### config.mk
export PLATFORM = ihp-sg13g2
export DESIGN_NAME = fifo_read_stream_flat
export DESIGN_NICKNAME = d
export VERILOG_FILES = /design/src/rtl/fifo_pkg.sv /design/src/rtl/fifo_read_stream_if.sv /design/src/rtl/fifo_read_stream_buf2.sv /design/src/rtl/fifo_read_stream.sv /design/src/flat_wrapper.sv
export SDC_FILE = /design/constraint.sdc
export NUM_CORES = 1
export LEC_CHECK = 0
export BUFFER_PORTS_ARGS = -buffer_cell sg13g2_buf_1
export CORE_MARGIN = 24
export CORE_UTILIZATION = 55
export DETAILED_ROUTE_END_ITERATION = 8
export PLACE_DENSITY = 0.79
export REMOVE_ABC_BUFFERS = 1
export SLEW_MARGIN = 0
export SYNTH_ARGS = -nofsm -noshare
export SYNTH_HDL_FRONTEND = slang
export SYNTH_SLANG_ARGS = --single-unit
### constraint.sdc
create_clock -name clk -period 2.3 [get_ports clk]
set_clock_uncertainty 0.1 [all_clocks]
set_input_delay 0 -clock clk [delete_from_list [all_inputs] [get_ports clk]]
set_output_delay 0 -clock clk [all_outputs]
set_load 0.05 [all_outputs]
### src/rtl/fifo_pkg.sv
// Shared definitions for the async FIFO read-side stream adapter.
package fifo_pkg;

  localparam int unsigned FIFO_DATA_WIDTH = 8;
  localparam int unsigned BUF_DEPTH       = 2;
  localparam int unsigned OCC_WIDTH       = 2;

  typedef enum logic [1:0] {
    RUN   = 2'd0,
    FLUSH = 2'd1,
    DONE  = 2'd2
  } fifo_rd_state_e;

endpackage

### src/rtl/fifo_read_stream_if.sv
// FIFO read port plus valid/ready output stream, as seen by the read adapter.
interface fifo_read_stream_if
  import fifo_pkg::*;
#(
  parameter int unsigned DATA_WIDTH = FIFO_DATA_WIDTH
);

  logic                  rempty;
  logic                  rinc;
  logic [DATA_WIDTH-1:0] rdata;
  logic                  m_valid;
  logic [DATA_WIDTH-1:0] m_data;
  logic                  m_ready;

  modport master (
    input  rempty, rdata, m_ready,
    output rinc, m_valid, m_data
  );

  modport slave (
    output rempty, rdata, m_ready,
    input  rinc, m_valid, m_data
  );

endinterface

### src/rtl/fifo_read_stream_buf2.sv
// Two-entry in-order output buffer; head entry drives the stream data.
module stream_buf2
  import fifo_pkg::*;
#(
  parameter int unsigned DATA_WIDTH = FIFO_DATA_WIDTH
) (
  input  logic                  clk,
  input  logic                  rst,
  input  logic                  push,
  input  logic [DATA_WIDTH-1:0] push_data,
  input  logic                  pop,
  input  logic                  clear,
  output logic                  valid,
  output logic [DATA_WIDTH-1:0] data,
  output logic [OCC_WIDTH-1:0]  occ
);

  logic [BUF_DEPTH-1:0][DATA_WIDTH-1:0] ent_q, ent_d;
  logic [OCC_WIDTH-1:0]                 occ_q, occ_d;

  // Entry 0 is always the head; a pop shifts entry 1 down.
  always_comb begin
    ent_d = ent_q;
    occ_d = occ_q;
    if (clear) begin
      occ_d = '0;
    end else begin
      case ({push, pop})
        2'b10: begin
          ent_d[occ_q[0]] = push_data;
          occ_d           = occ_q + OCC_WIDTH'(1);
        end
        2'b01: begin
          ent_d[0] = ent_q[1];
          occ_d    = occ_q - OCC_WIDTH'(1);
        end
        2'b11: begin
          if (occ_q == OCC_WIDTH'(2)) begin
            ent_d[0] = ent_q[1];
            ent_d[1] = push_data;
          end else begin
            ent_d[0] = push_data;
          end
        end
        default: ;
      endcase
    end
  end

  always_ff @(posedge clk) begin
    if (rst) begin
      ent_q <= '0;
      occ_q <= '0;
    end else begin
      ent_q <= ent_d;
      occ_q <= occ_d;
    end
  end

  assign valid = (occ_q != '0);
  assign data  = ent_q[0];
  assign occ   = occ_q;

endmodule

### src/rtl/fifo_read_stream.sv
// Read-side adapter: pops the async FIFO into a full-rate valid/ready stream,
// with a drain-and-discard flush sequence and a delivered-word counter.
module fifo_read_stream
  import fifo_pkg::*;
#(
  parameter int unsigned DATA_WIDTH = FIFO_DATA_WIDTH,
  parameter int unsigned CNT_WIDTH  = 16
) (
  input  logic                 clk,
  input  logic                 rst,
  fifo_read_stream_if.master   bus,
  input  logic                 flush,
  output logic                 flush_busy,
  output logic                 flush_done,
  output logic [CNT_WIDTH-1:0] word_cnt
);

  localparam logic [1:0] ST_RUN   = 2'(RUN);
  localparam logic [1:0] ST_FLUSH = 2'(FLUSH);
  localparam logic [1:0] ST_DONE  = 2'(DONE);

  logic [1:0]           state_q, state_d;
  logic                 inflight_q, inflight_d;
  logic [CNT_WIDTH-1:0] cnt_q, cnt_d;
  logic [OCC_WIDTH-1:0] occ;
  logic                 pop, push, clear, rinc;
  logic [2:0]           lvl;

  assign pop = bus.m_valid && bus.m_ready;
  // Buffer level after this cycle's pop, counting the word still in flight.
  assign lvl = 3'(occ) + 3'(inflight_q) - 3'(pop);

  always_comb begin
    state_d = state_q;
    rinc    = 1'b0;
    push    = 1'b0;
    clear   = 1'b0;
    case (state_q)
      ST_RUN: begin
        rinc = !bus.rempty && (lvl < 3'd2);
        push = inflight_q && !flush;
        if (flush) begin
          clear   = 1'b1;
          state_d = ST_FLUSH;
        end
      end
      ST_FLUSH: begin
        rinc = !bus.rempty;
        if (bus.rempty && !inflight_q) state_d = ST_DONE;
      end
      ST_DONE:  state_d = ST_RUN;
      default:  state_d = ST_RUN;
    endcase
    // No pops while held in reset, so no word is lost to a read nobody captures.
    if (rst) rinc = 1'b0;
  end

  assign inflight_d = rinc;
  assign cnt_d      = pop ? cnt_q + CNT_WIDTH'(1) : cnt_q;

  always_ff @(posedge clk) begin
    if (rst) begin
      state_q    <= ST_RUN;
      inflight_q <= 1'b0;
      cnt_q      <= '0;
    end else begin
      state_q    <= state_d;
      inflight_q <= inflight_d;
      cnt_q      <= cnt_d;
    end
  end

  stream_buf2 #(
    .DATA_WIDTH(DATA_WIDTH)
  ) u_buf (
    .clk       (clk),
    .rst       (rst),
    .push      (push),
    .push_data (bus.rdata),
    .pop       (pop),
    .clear     (clear),
    .valid     (bus.m_valid),
    .data      (bus.m_data),
    .occ       (occ)
  );

  assign bus.rinc   = rinc;
  assign flush_busy = (state_q == ST_FLUSH);
  assign flush_done = (state_q == ST_DONE);
  assign word_cnt   = cnt_q;

endmodule

### src/flat_wrapper.sv
// flat-port wrapper written by rule: the top's interface ports become plain ports
module fifo_read_stream_flat import fifo_pkg::*;
#(
  parameter int unsigned DATA_WIDTH = FIFO_DATA_WIDTH,
  parameter int unsigned CNT_WIDTH  = 16
)
  (clk, rst, flush, flush_busy, flush_done, word_cnt, bus_rempty, bus_rdata, bus_m_ready, bus_rinc, bus_m_valid, bus_m_data);
  fifo_read_stream_if #(.DATA_WIDTH(DATA_WIDTH)) bus_i ();
  input  logic clk;
  input  logic rst;
  input  logic flush;
  output logic flush_busy;
  output logic flush_done;
  output logic [CNT_WIDTH-1:0] word_cnt;
  input wire logic [$bits(bus_i.rempty)-1:0] bus_rempty;
  input wire logic [$bits(bus_i.rdata)-1:0] bus_rdata;
  input wire logic [$bits(bus_i.m_ready)-1:0] bus_m_ready;
  output wire logic [$bits(bus_i.rinc)-1:0] bus_rinc;
  output wire logic [$bits(bus_i.m_valid)-1:0] bus_m_valid;
  output wire logic [$bits(bus_i.m_data)-1:0] bus_m_data;
  assign bus_i.rempty = bus_rempty;
  assign bus_i.rdata = bus_rdata;
  assign bus_i.m_ready = bus_m_ready;
  assign bus_rinc = bus_i.rinc;
  assign bus_m_valid = bus_i.m_valid;
  assign bus_m_data = bus_i.m_data;
  fifo_read_stream #(.DATA_WIDTH(DATA_WIDTH), .CNT_WIDTH(CNT_WIDTH)) u_core (.clk(clk), .rst(rst), .bus(bus_i), .flush(flush), .flush_busy(flush_busy), .flush_done(flush_done), .word_cnt(word_cnt));
endmodule
==> results of run 1 <==
## report_power, final
part / internal, mW / total [mW] / switching (mW)
Clock: 0.147 / 0.294 / 0.147
Combinational: 0.0316 / 0.0977 / 0.0660
Sequential: 0.882 / 0.887 / 0.00504
Total: 1.06 / 1.28 / 0.218
## flip-flops by register name, indices dropped and copies added (netlist names)
name	count
u_core.word_cnt	16
u_core.u_buf.data	8
u_core.u_buf.ent_q	8
u_core.state_q	2
u_core.inflight_q	1
u_core.u_buf.occ	2
## critical path, stage by stage (launching register included)
cell	delay, ns
dfrbpq_1	0.18
buf_1	0.13
buf_1	0.14
o21ai_1	0.11
o21ai_1	0.07
and2_1	0.10
nor4_1	0.12
buf_1	0.25
## through the flow
stage	cells	setup slack, ns
after floorplan	260	0.779
after global placement	319	0.994
after detailed placement	319	0.959
after CTS	342	0.874
after global routing	342	0.745
final	342	0.884
## metal layers
metal   share of wire [%]  vias to the layer above
Metal1                  -                     1060
Metal2                 52                      871
Metal3                 45                       32
Metal4                2.4                        0
Metal5                  0                        -
## Yosys cell counts, drive strengths merged (4+ instances only)
cell type / count / share of area [%]
dfrbpq: 37 / 45
nand2: 7 / 1.3
o21ai: 18 / 4.1
mux2: 6 / 2.7
a21oi: 15 / 3.4
nand4: 10 / 2.7
xnor2: 8 / 2.9
a221oi: 21 / 7.6
and3: 5 / 1.6
nor2: 17 / 3.3
nor4: 6 / 1.6
and2: 8 / 1.9
nand3: 16 / 3.6
nor2b: 4 / 1.1
inv: 24 / 3.3
buf: 28 / 7.0
nor3: 5 / 1.3
or3: 5 / 1.6
## placed cells by master, fill, tap and decap left out, drive strengths merged, types with 6 or more instances in the layout
master       Yosys  layout
buf             28      68
xnor2            8       8
dfrbpq          37      37
mux2             6       6
nand3           16      16
inv             24      27
nand2            7       7
and2             8       8
nor4             6       6
o21ai           18      18
nor2            17      17
a221oi          21      21
dlygate4sd3      0      11
nand4           10      10
a21oi           15      15
tiehi            1      37
## kinds of logic after synthesis
family | count (synthesis) | share of synthesized area, %
compound gates | 56 | 15.8
buf+inv | 52 | 10.2
simple gates | 90 | 21.9
xor+xnor | 10 | 3.64
other cells | 1 | 0.182
mux | 6 | 2.73
flops | 37 | 45.5
## layout make-up
| cell class | instances | area (um2) | area share [%] |
|---|---|---|---|
| Clock buffer | 9 | 131 | 2.76 |
| Clock inverter | 3 | 16.3 | 0.346 |
| Inverter | 24 | 131 | 2.76 |
| Multi-Input combinational cell | 162 | 1760 | 37.2 |
| Sequential cell | 37 | 1810 | 38.4 |
| Tie cell | 37 | 269 | 5.68 |
| Timing Repair Buffer | 70 | 608 | 12.9 |
## path summary, 6_finish.rpt
check / startpoint / end / slack, ns / cells past startpoint
hold reg to reg: u_core.u_buf.data[3] / u_core.u_buf.data[3] / 0.20 / 2
setup reg to reg: u_core.u_buf.occ[0] / u_core.u_buf.ent_q[10] / 0.93 / 7
setup / recovery: u_core.u_buf.occ[0] / bus_rinc / 0.88 / 7
hold / removal: bus_m_ready / u_core.word_cnt[3] / 0.07 / 5
==> impl_metrics.ini, run 1 <==
[synthesis]
syn_avg_cell_area_um2 = 15.8
synthDistinctLibCells = 32
ys_seq_area_share_pct = 45.5
ys_warn_count = 1
synth_ff_type = dfrbpq_1
syn-instance-count = 252
synth_seq_cells = 37
netlist_area_mm2 = 0.00399

[drt]
wl_metal4_um = 176
wl_metal3_um = 3360
metal2_length_um = 3850
drc = 0
drtAntennaViolNets = 0
vias_per_cell = 5.74
wl_per_cell_um = 21.6
num_vias = 1963
wirelength_um = 7380
drtIter0Drc = 133
firstDrtPassIters = 4

[floorplanning]
taps = 0
die_h_um = 133
ioPinCount = 41
fp.dieW_um = 133
num_rows = 21
coreArea_mm2 = 0.00674
dieArea_mm2 = 0.0177
start_util_pct = 59.1

[finish]
antennaDiodeCount = 0
area_growth_pct = 18.5
utilization_pct = 70.1
design_area_mm2 = 0.00472
fillCellCount = 349
layout.nets = 354
drive_gt1_share_pct = 4.39

[timing]
rsz0062_at_grt = false
drv_fanout = 0
period_needed_ns = 1.42
min_period_over_period_pct = 61.6
drv_slew = 0
holdWs_ns = 0.0743
clock.fmax_mhz = 706
max_slew_margin_pct = 88.4
tightest_slew_ns = 0.291
hold_violations = 0
finalSetupTns_ns = 0
setup_viol = 0

[power_and_ir_drop]
vdd_drop_max_uv = 2150
finalPower_mw = 1.28
power.density_mw_per_mm2 = 271
leakage_nw = 141

[grt]
grt.overflow.total = 0
grt_pass1_vias = 2097
grt_pass1_wl_um = 12400
gr-usage-metal2_pct = 15.2
grt_max_degree = 9
grt.metal4_usage_pct = 0
antenna_found_initial = 0
grt_util_metal3_pct = 9.71
grt_busiest_layer = Metal2
grt_usage_pct = 6.07

[cts]
clock_path_buffers = 2
htree_levels = 3
clk_latency_ns = 0.22
cts_setup_buffers = 0
clock-sinks = 37
path_clk_slew_ns = 0.04
root_buffer = buf_4
cts_tree = built
hold_buffers = 11
cts_made_buffers = 9
cts_resized = 0

[place]
port_buffers = 40
dpl-instance-area_mm2 = 0.00440
place.gp.congestion = 0.495
dp_hpwl_um = 5800

[worst_setup_path]
path_max_fanout = 8
crit_type = reg2out
cp-start-kind = register
endpoint_kind = output port
crit_arrival_ns = 1.32
critPathRequiredTime_ns = 2.20

[outcome]
status = finished, final reports clean

[min_path]
min_path_type = in2reg

[run]
cap_violations = 0
(Power assumes the default switching activity.)
==> run 2: changes to the inputs <==
clock period = 1.4 ns   (was 2.3 ns; I/O delays follow)
==> run 2 against run 1 <==
  * Die area stayed put
  * First-iteration DRC count is 30% higher
  * Sequential cell count unchanged
  * Utilization rose by 0.13 points
  * Worst hold slack worse by 0.051 ns
  * Power increased by 64%
  * Cell count is 0.58% higher
  * Critical path depth decreased by 1
  * Sequential share of layout area is 0.074 points lower
  * Cell area is 0.19% higher
  * Critical endpoint unchanged
==> impl_metrics.ini, run 2 (synthesis results as in run 1) <==
[outcome]
status = finished, final reports clean

[finish]
drive_gt1_share_pct = 4.94
fillCellCount = 345
area_growth_pct = 18.8
largest_reg_flops = 16
final_common_cell = buf_1
final_cells = 344
antennaDiodeCount = 0
layout.nets = 356
final_cell_mix = 60 x buf_1, 37 x dfrbpq_1, 37 x tiehi

[grt]
grt_pass1_wl_um = 12300
grt.overflow.total = 0
grt_pass1_vias = 1985
grt_max_degree = 9
grt_usage_pct = 6.26
antenna_found_initial = 0

[worst_setup_path]
endpoint_kind = output port
cp-start-kind = register
crit_path_start = u_core.u_buf.occ[0]
r2r_start = u_core.inflight_q
crit_arrival_ns = 1.20
crit_type = reg2out
critPathRequiredTime_ns = 1.30
path_max_fanout = 7

[cts]
clock_path_buffers = 2
cts_tree = built
path_clk_slew_ns = 0.04
clock-sinks = 37
htree_levels = 3
cts_made_buffers = 9
cts_setup_buffers = 0
root_buffer = buf_4
clk_latency_ns = 0.23

[timing]
setup_viol = 0
min_period_over_period_pct = 93.1
rsz0062_at_grt = false
drv_slew = 0
setup_ws_ns = 0.0965
hold_violations = 0
tightest_slew_ns = 0.293
finalSetupTns_ns = 0
clock.fmax_mhz = 767
drv_fanout = 0
max_slew_margin_pct = 88.3
period_needed_ns = 1.30

[power_and_ir_drop]
p_clk_share_pct = 23.0
p_int_mw = 1.74
sw_frac_of_total_pct = 17.1
leakage_nw = 142
power_frac_comb_pct = 7.6
vdd_drop_max_uv = 6010
power.density_mw_per_mm2 = 444
p_switching_mw = 0.359
finalPower_mw = 2.10
seqPwrFrac_pct = 69.4

[drt]
num_vias = 1945
metal2_length_um = 4260
vias_per_cell = 5.65
wl_metal4_um = 163
drc = 0
top_layer = Metal4
wl_per_cell_um = 22.5
wirelength_um = 7750
wl_metal3_um = 3330
drtAntennaViolNets = 0
drtIter0Drc = 173
firstDrtPassIters = 4

[place]
port_buffers = 40
pre_cts_slack_ns = 0.149
placedCellCount = 322
place.gp.congestion = 0.509
dp_hpwl_um = 5890

[min_path]
min_path_type = in2reg
hp-start = rst

[run]
cap_violations = 0

[floorplanning]
coreArea_mm2 = 0.00674
dieArea_mm2 = 0.0177
start_util_pct = 59.1
die_h_um = 133
fp.dieW_um = 133
taps = 0
num_rows = 21
ioPinCount = 41
run 2: cell types whose count changed in the layout (fill, tap and decap cells not counted):
cell / before / now
buf_1: 59 / 60
buf_2: 0 / 2
dlygate4sd3_1: 11 / 10
run 2: worst max-delay path, cell delays in order (launching register included):
cell      delay (ns)
dfrbpq_1        0.22
buf_2           0.13
o21ai_1         0.10
o21ai_1         0.07
and2_1          0.10
nor4_1          0.10
buf_1           0.24
run 2: final timing paths:
path                           to  slack, ns  depth (start not counted)
max reg2reg  u_core.u_buf.data[0]       0.13                          5
min reg2reg  u_core.u_buf.data[3]       0.21                          2
min             u_core.state_q[0]       0.02                          3
max                      bus_rinc        0.1                          6
run 2: per-layer routing:
metal / up-vias / track usage (%)
Metal4: 0 / 0.260
Metal2: 848 / 16.0
Metal3: 31 / 9.55
Metal5: - / 0
Metal1: 1066 / -
run 2: power by group through the flow:
stage | Combinational (mW) | Sequential, mW | Clock [mW]
2_1_floorplan | 0.0626 | 1.49 | 0
3_3_place_gp | 0.138 | 1.47 | 0
3_5_place_dp | 0.140 | 1.48 | 0
4_1_cts | 0.157 | 1.46 | 0.500
5_1_grt | 0.176 | 1.46 | 0.543
6_report | 0.159 | 1.46 | 0.484
run 2: area by class of cell:
type                       instances  area (um2)  share of cell area [%]
timing repair buffer              72         617                    13.0
clock inverter                     3        16.3                   0.345
sequential                        37        1810                    38.3
tie                               37         269                    5.67
multi-input combinational        162        1760                    37.1
inverter                          24         131                    2.76
clock buffer                       9         131                    2.76
run 2: timing repair:
| action | 4_1_cts | 5_1_grt |
|---|---|---|
| hold buffers | 10 | 0 |
| hold endpoints to repair | 19 | 0 |
| gates resized for setup | 0 | 0 |
run 2: stage by stage:
stage	util, %	hold slack, ns	cell area [um2]
2_1_floorplan	-	-0.0473	3970
3_3_place_gp	65.6	0.0608	4420
3_5_place_dp	65.6	0.0638	4420
4_1_cts	70.2	0.0125	4730
5_1_grt	70.2	0.0268	4730
6_report	70.2	0.0235	4730
==> run 3: changes to the inputs <==
RECOVER_POWER = 100   (was not set)
==> run 3 against run 2 <==
  * Critical path depth unchanged
  * Power about the same
  * Sequential power barely moved
  * Global-route usage unchanged
  * Highest routed layer unchanged
  * First-iteration DRC count increased by 1.2%
  * Largest cell class unchanged
  * Sequential share of layout area grew 0.059 points
==> impl_metrics.ini, run 3 (synthesis results as in run 1) <==
[worst_setup_path]
crit_arrival_ns = 1.20
endpoint_kind = output port
cp-start-kind = register
crit_path_start = u_core.u_buf.occ[0]
r2r_slack_ns = 0.13
critPathRequiredTime_ns = 1.30
r2r_start = u_core.u_buf.occ[1]
crit_type = reg2out
path_max_fanout = 7

[timing]
drv_fanout = 0
max_slew_margin_pct = 88.0
finalSetupTns_ns = 0
rsz0062_at_grt = false
min_period_over_period_pct = 93.1
drv_slew = 0
tightest_slew_ns = 0.301
hold_violations = 0
clock.fmax_mhz = 767
period_needed_ns = 1.30
holdWs_ns = 0.0231
setup_viol = 0

[floorplanning]
die_h_um = 133
coreArea_mm2 = 0.00674
taps = 0
start_util_pct = 59.1
dieArea_mm2 = 0.0177
num_rows = 21
fp.dieW_um = 133
ioPinCount = 41

[outcome]
status = finished, final reports clean

[grt]
grt.metal4_usage_pct = 0.260
antenna_found_initial = 0
grt_pass1_wl_um = 12300
grt_max_degree = 9
grt_usage_pct = 6.26
gr-usage-metal2_pct = 16.0
grt_util_metal3_pct = 9.55
grt_pass1_vias = 1985
grt_busiest_layer = Metal2
grt.overflow.total = 0

[place]
place.gp.congestion = 0.509
port_buffers = 40
placedCellCount = 322
dp_hpwl_um = 5890

[run]
cap_violations = 0

[cts]
clock_path_buffers = 2
clock-sinks = 37
path_clk_slew_ns = 0.04
htree_levels = 3
clk_latency_ns = 0.23
cts_tree = built
cts_made_buffers = 9
root_buffer = buf_4

[drt]
wl_per_cell_um = 22.6
wirelength_um = 7760
drtAntennaViolNets = 0
drtIter0Drc = 175
drc = 0
num_vias = 1938
vias_per_cell = 5.63
firstDrtPassIters = 4

[finish]
final_cells = 344
area_growth_pct = 18.6
layout.nets = 356
fillCellCount = 346
final_cell_mix = 60 x buf_1, 37 x dfrbpq_1, 37 x tiehi
largest_reg_flops = 16
utilization_pct = 70.1
final_common_cell = buf_1
antennaDiodeCount = 0
drive_gt1_share_pct = 4.65

[min_path]
min_path_type = in2reg
hp-start = rst

[power_and_ir_drop]
power.density_mw_per_mm2 = 445
leakage_nw = 142
vdd_drop_max_uv = 6020
## run 3: changes by cell type in the layout (fill, tap and decap cells not counted)
cell    before  now
nor3_1       4    5
nor3_2       1    0
## run 3: layout make-up
class | instances | area [um2] | share of cell area (%)
multi-input combinational | 162 | 1750 | 37.0
sequential | 37 | 1810 | 38.3
clock buffer | 9 | 131 | 2.76
clock inverter | 3 | 16.3 | 0.345
timing repair buffer | 72 | 617 | 13.1
tie | 37 | 269 | 5.68
inverter | 24 | 131 | 2.76
## run 3: power breakdown
group          total, mW  switching [mW]  internal, mW
Clock              0.484           0.243         0.242
Sequential          1.46         0.00872          1.45
Combinational      0.159           0.108        0.0509
Total               2.10           0.360          1.74
## run 3: final timing paths
kind                            depth (start not counted)              endpoint
worst max-delay path                                    6              bus_rinc
worst min-delay path                                    3     u_core.state_q[0]
worst max register to register                          5   u_core.word_cnt[11]
worst min register to register                          2  u_core.u_buf.data[3]
## run 3: metrics by stage
step | area, um2 | power, mW | setup WS [ns]
floorplan | 3970 | 1.56 | -0.121
finish | 4730 | 2.10 | 0.0960
detailed placement | 4420 | 1.62 | 0.149
global route | 4730 | 2.18 | 0.00604
global placement | 4420 | 1.61 | 0.163
CTS | 4730 | 2.11 | 0.0983
## run 3: critical path: stages, from the launching register on
cell and delay, ns:
dfrbpq_1 0.22, buf_2 0.13, o21ai_1 0.10, o21ai_1 0.07
and2_1 0.10, nor4_1 0.10, buf_1 0.24
## run 3: layer usage
metal   part of all wire, %  routed length [um]
Metal4                  1.9                 151
Metal3                   43                3330
Metal5                    0                   0
Metal2                   55                4290
## run 3: repair_timing
action,4_1_cts,5_1_grt
endpoints found under the hold margin,19,0
setup buffers,0,0
resized for setup,0,0
hold buffers,10,0
setup endpoints to repair,0,0
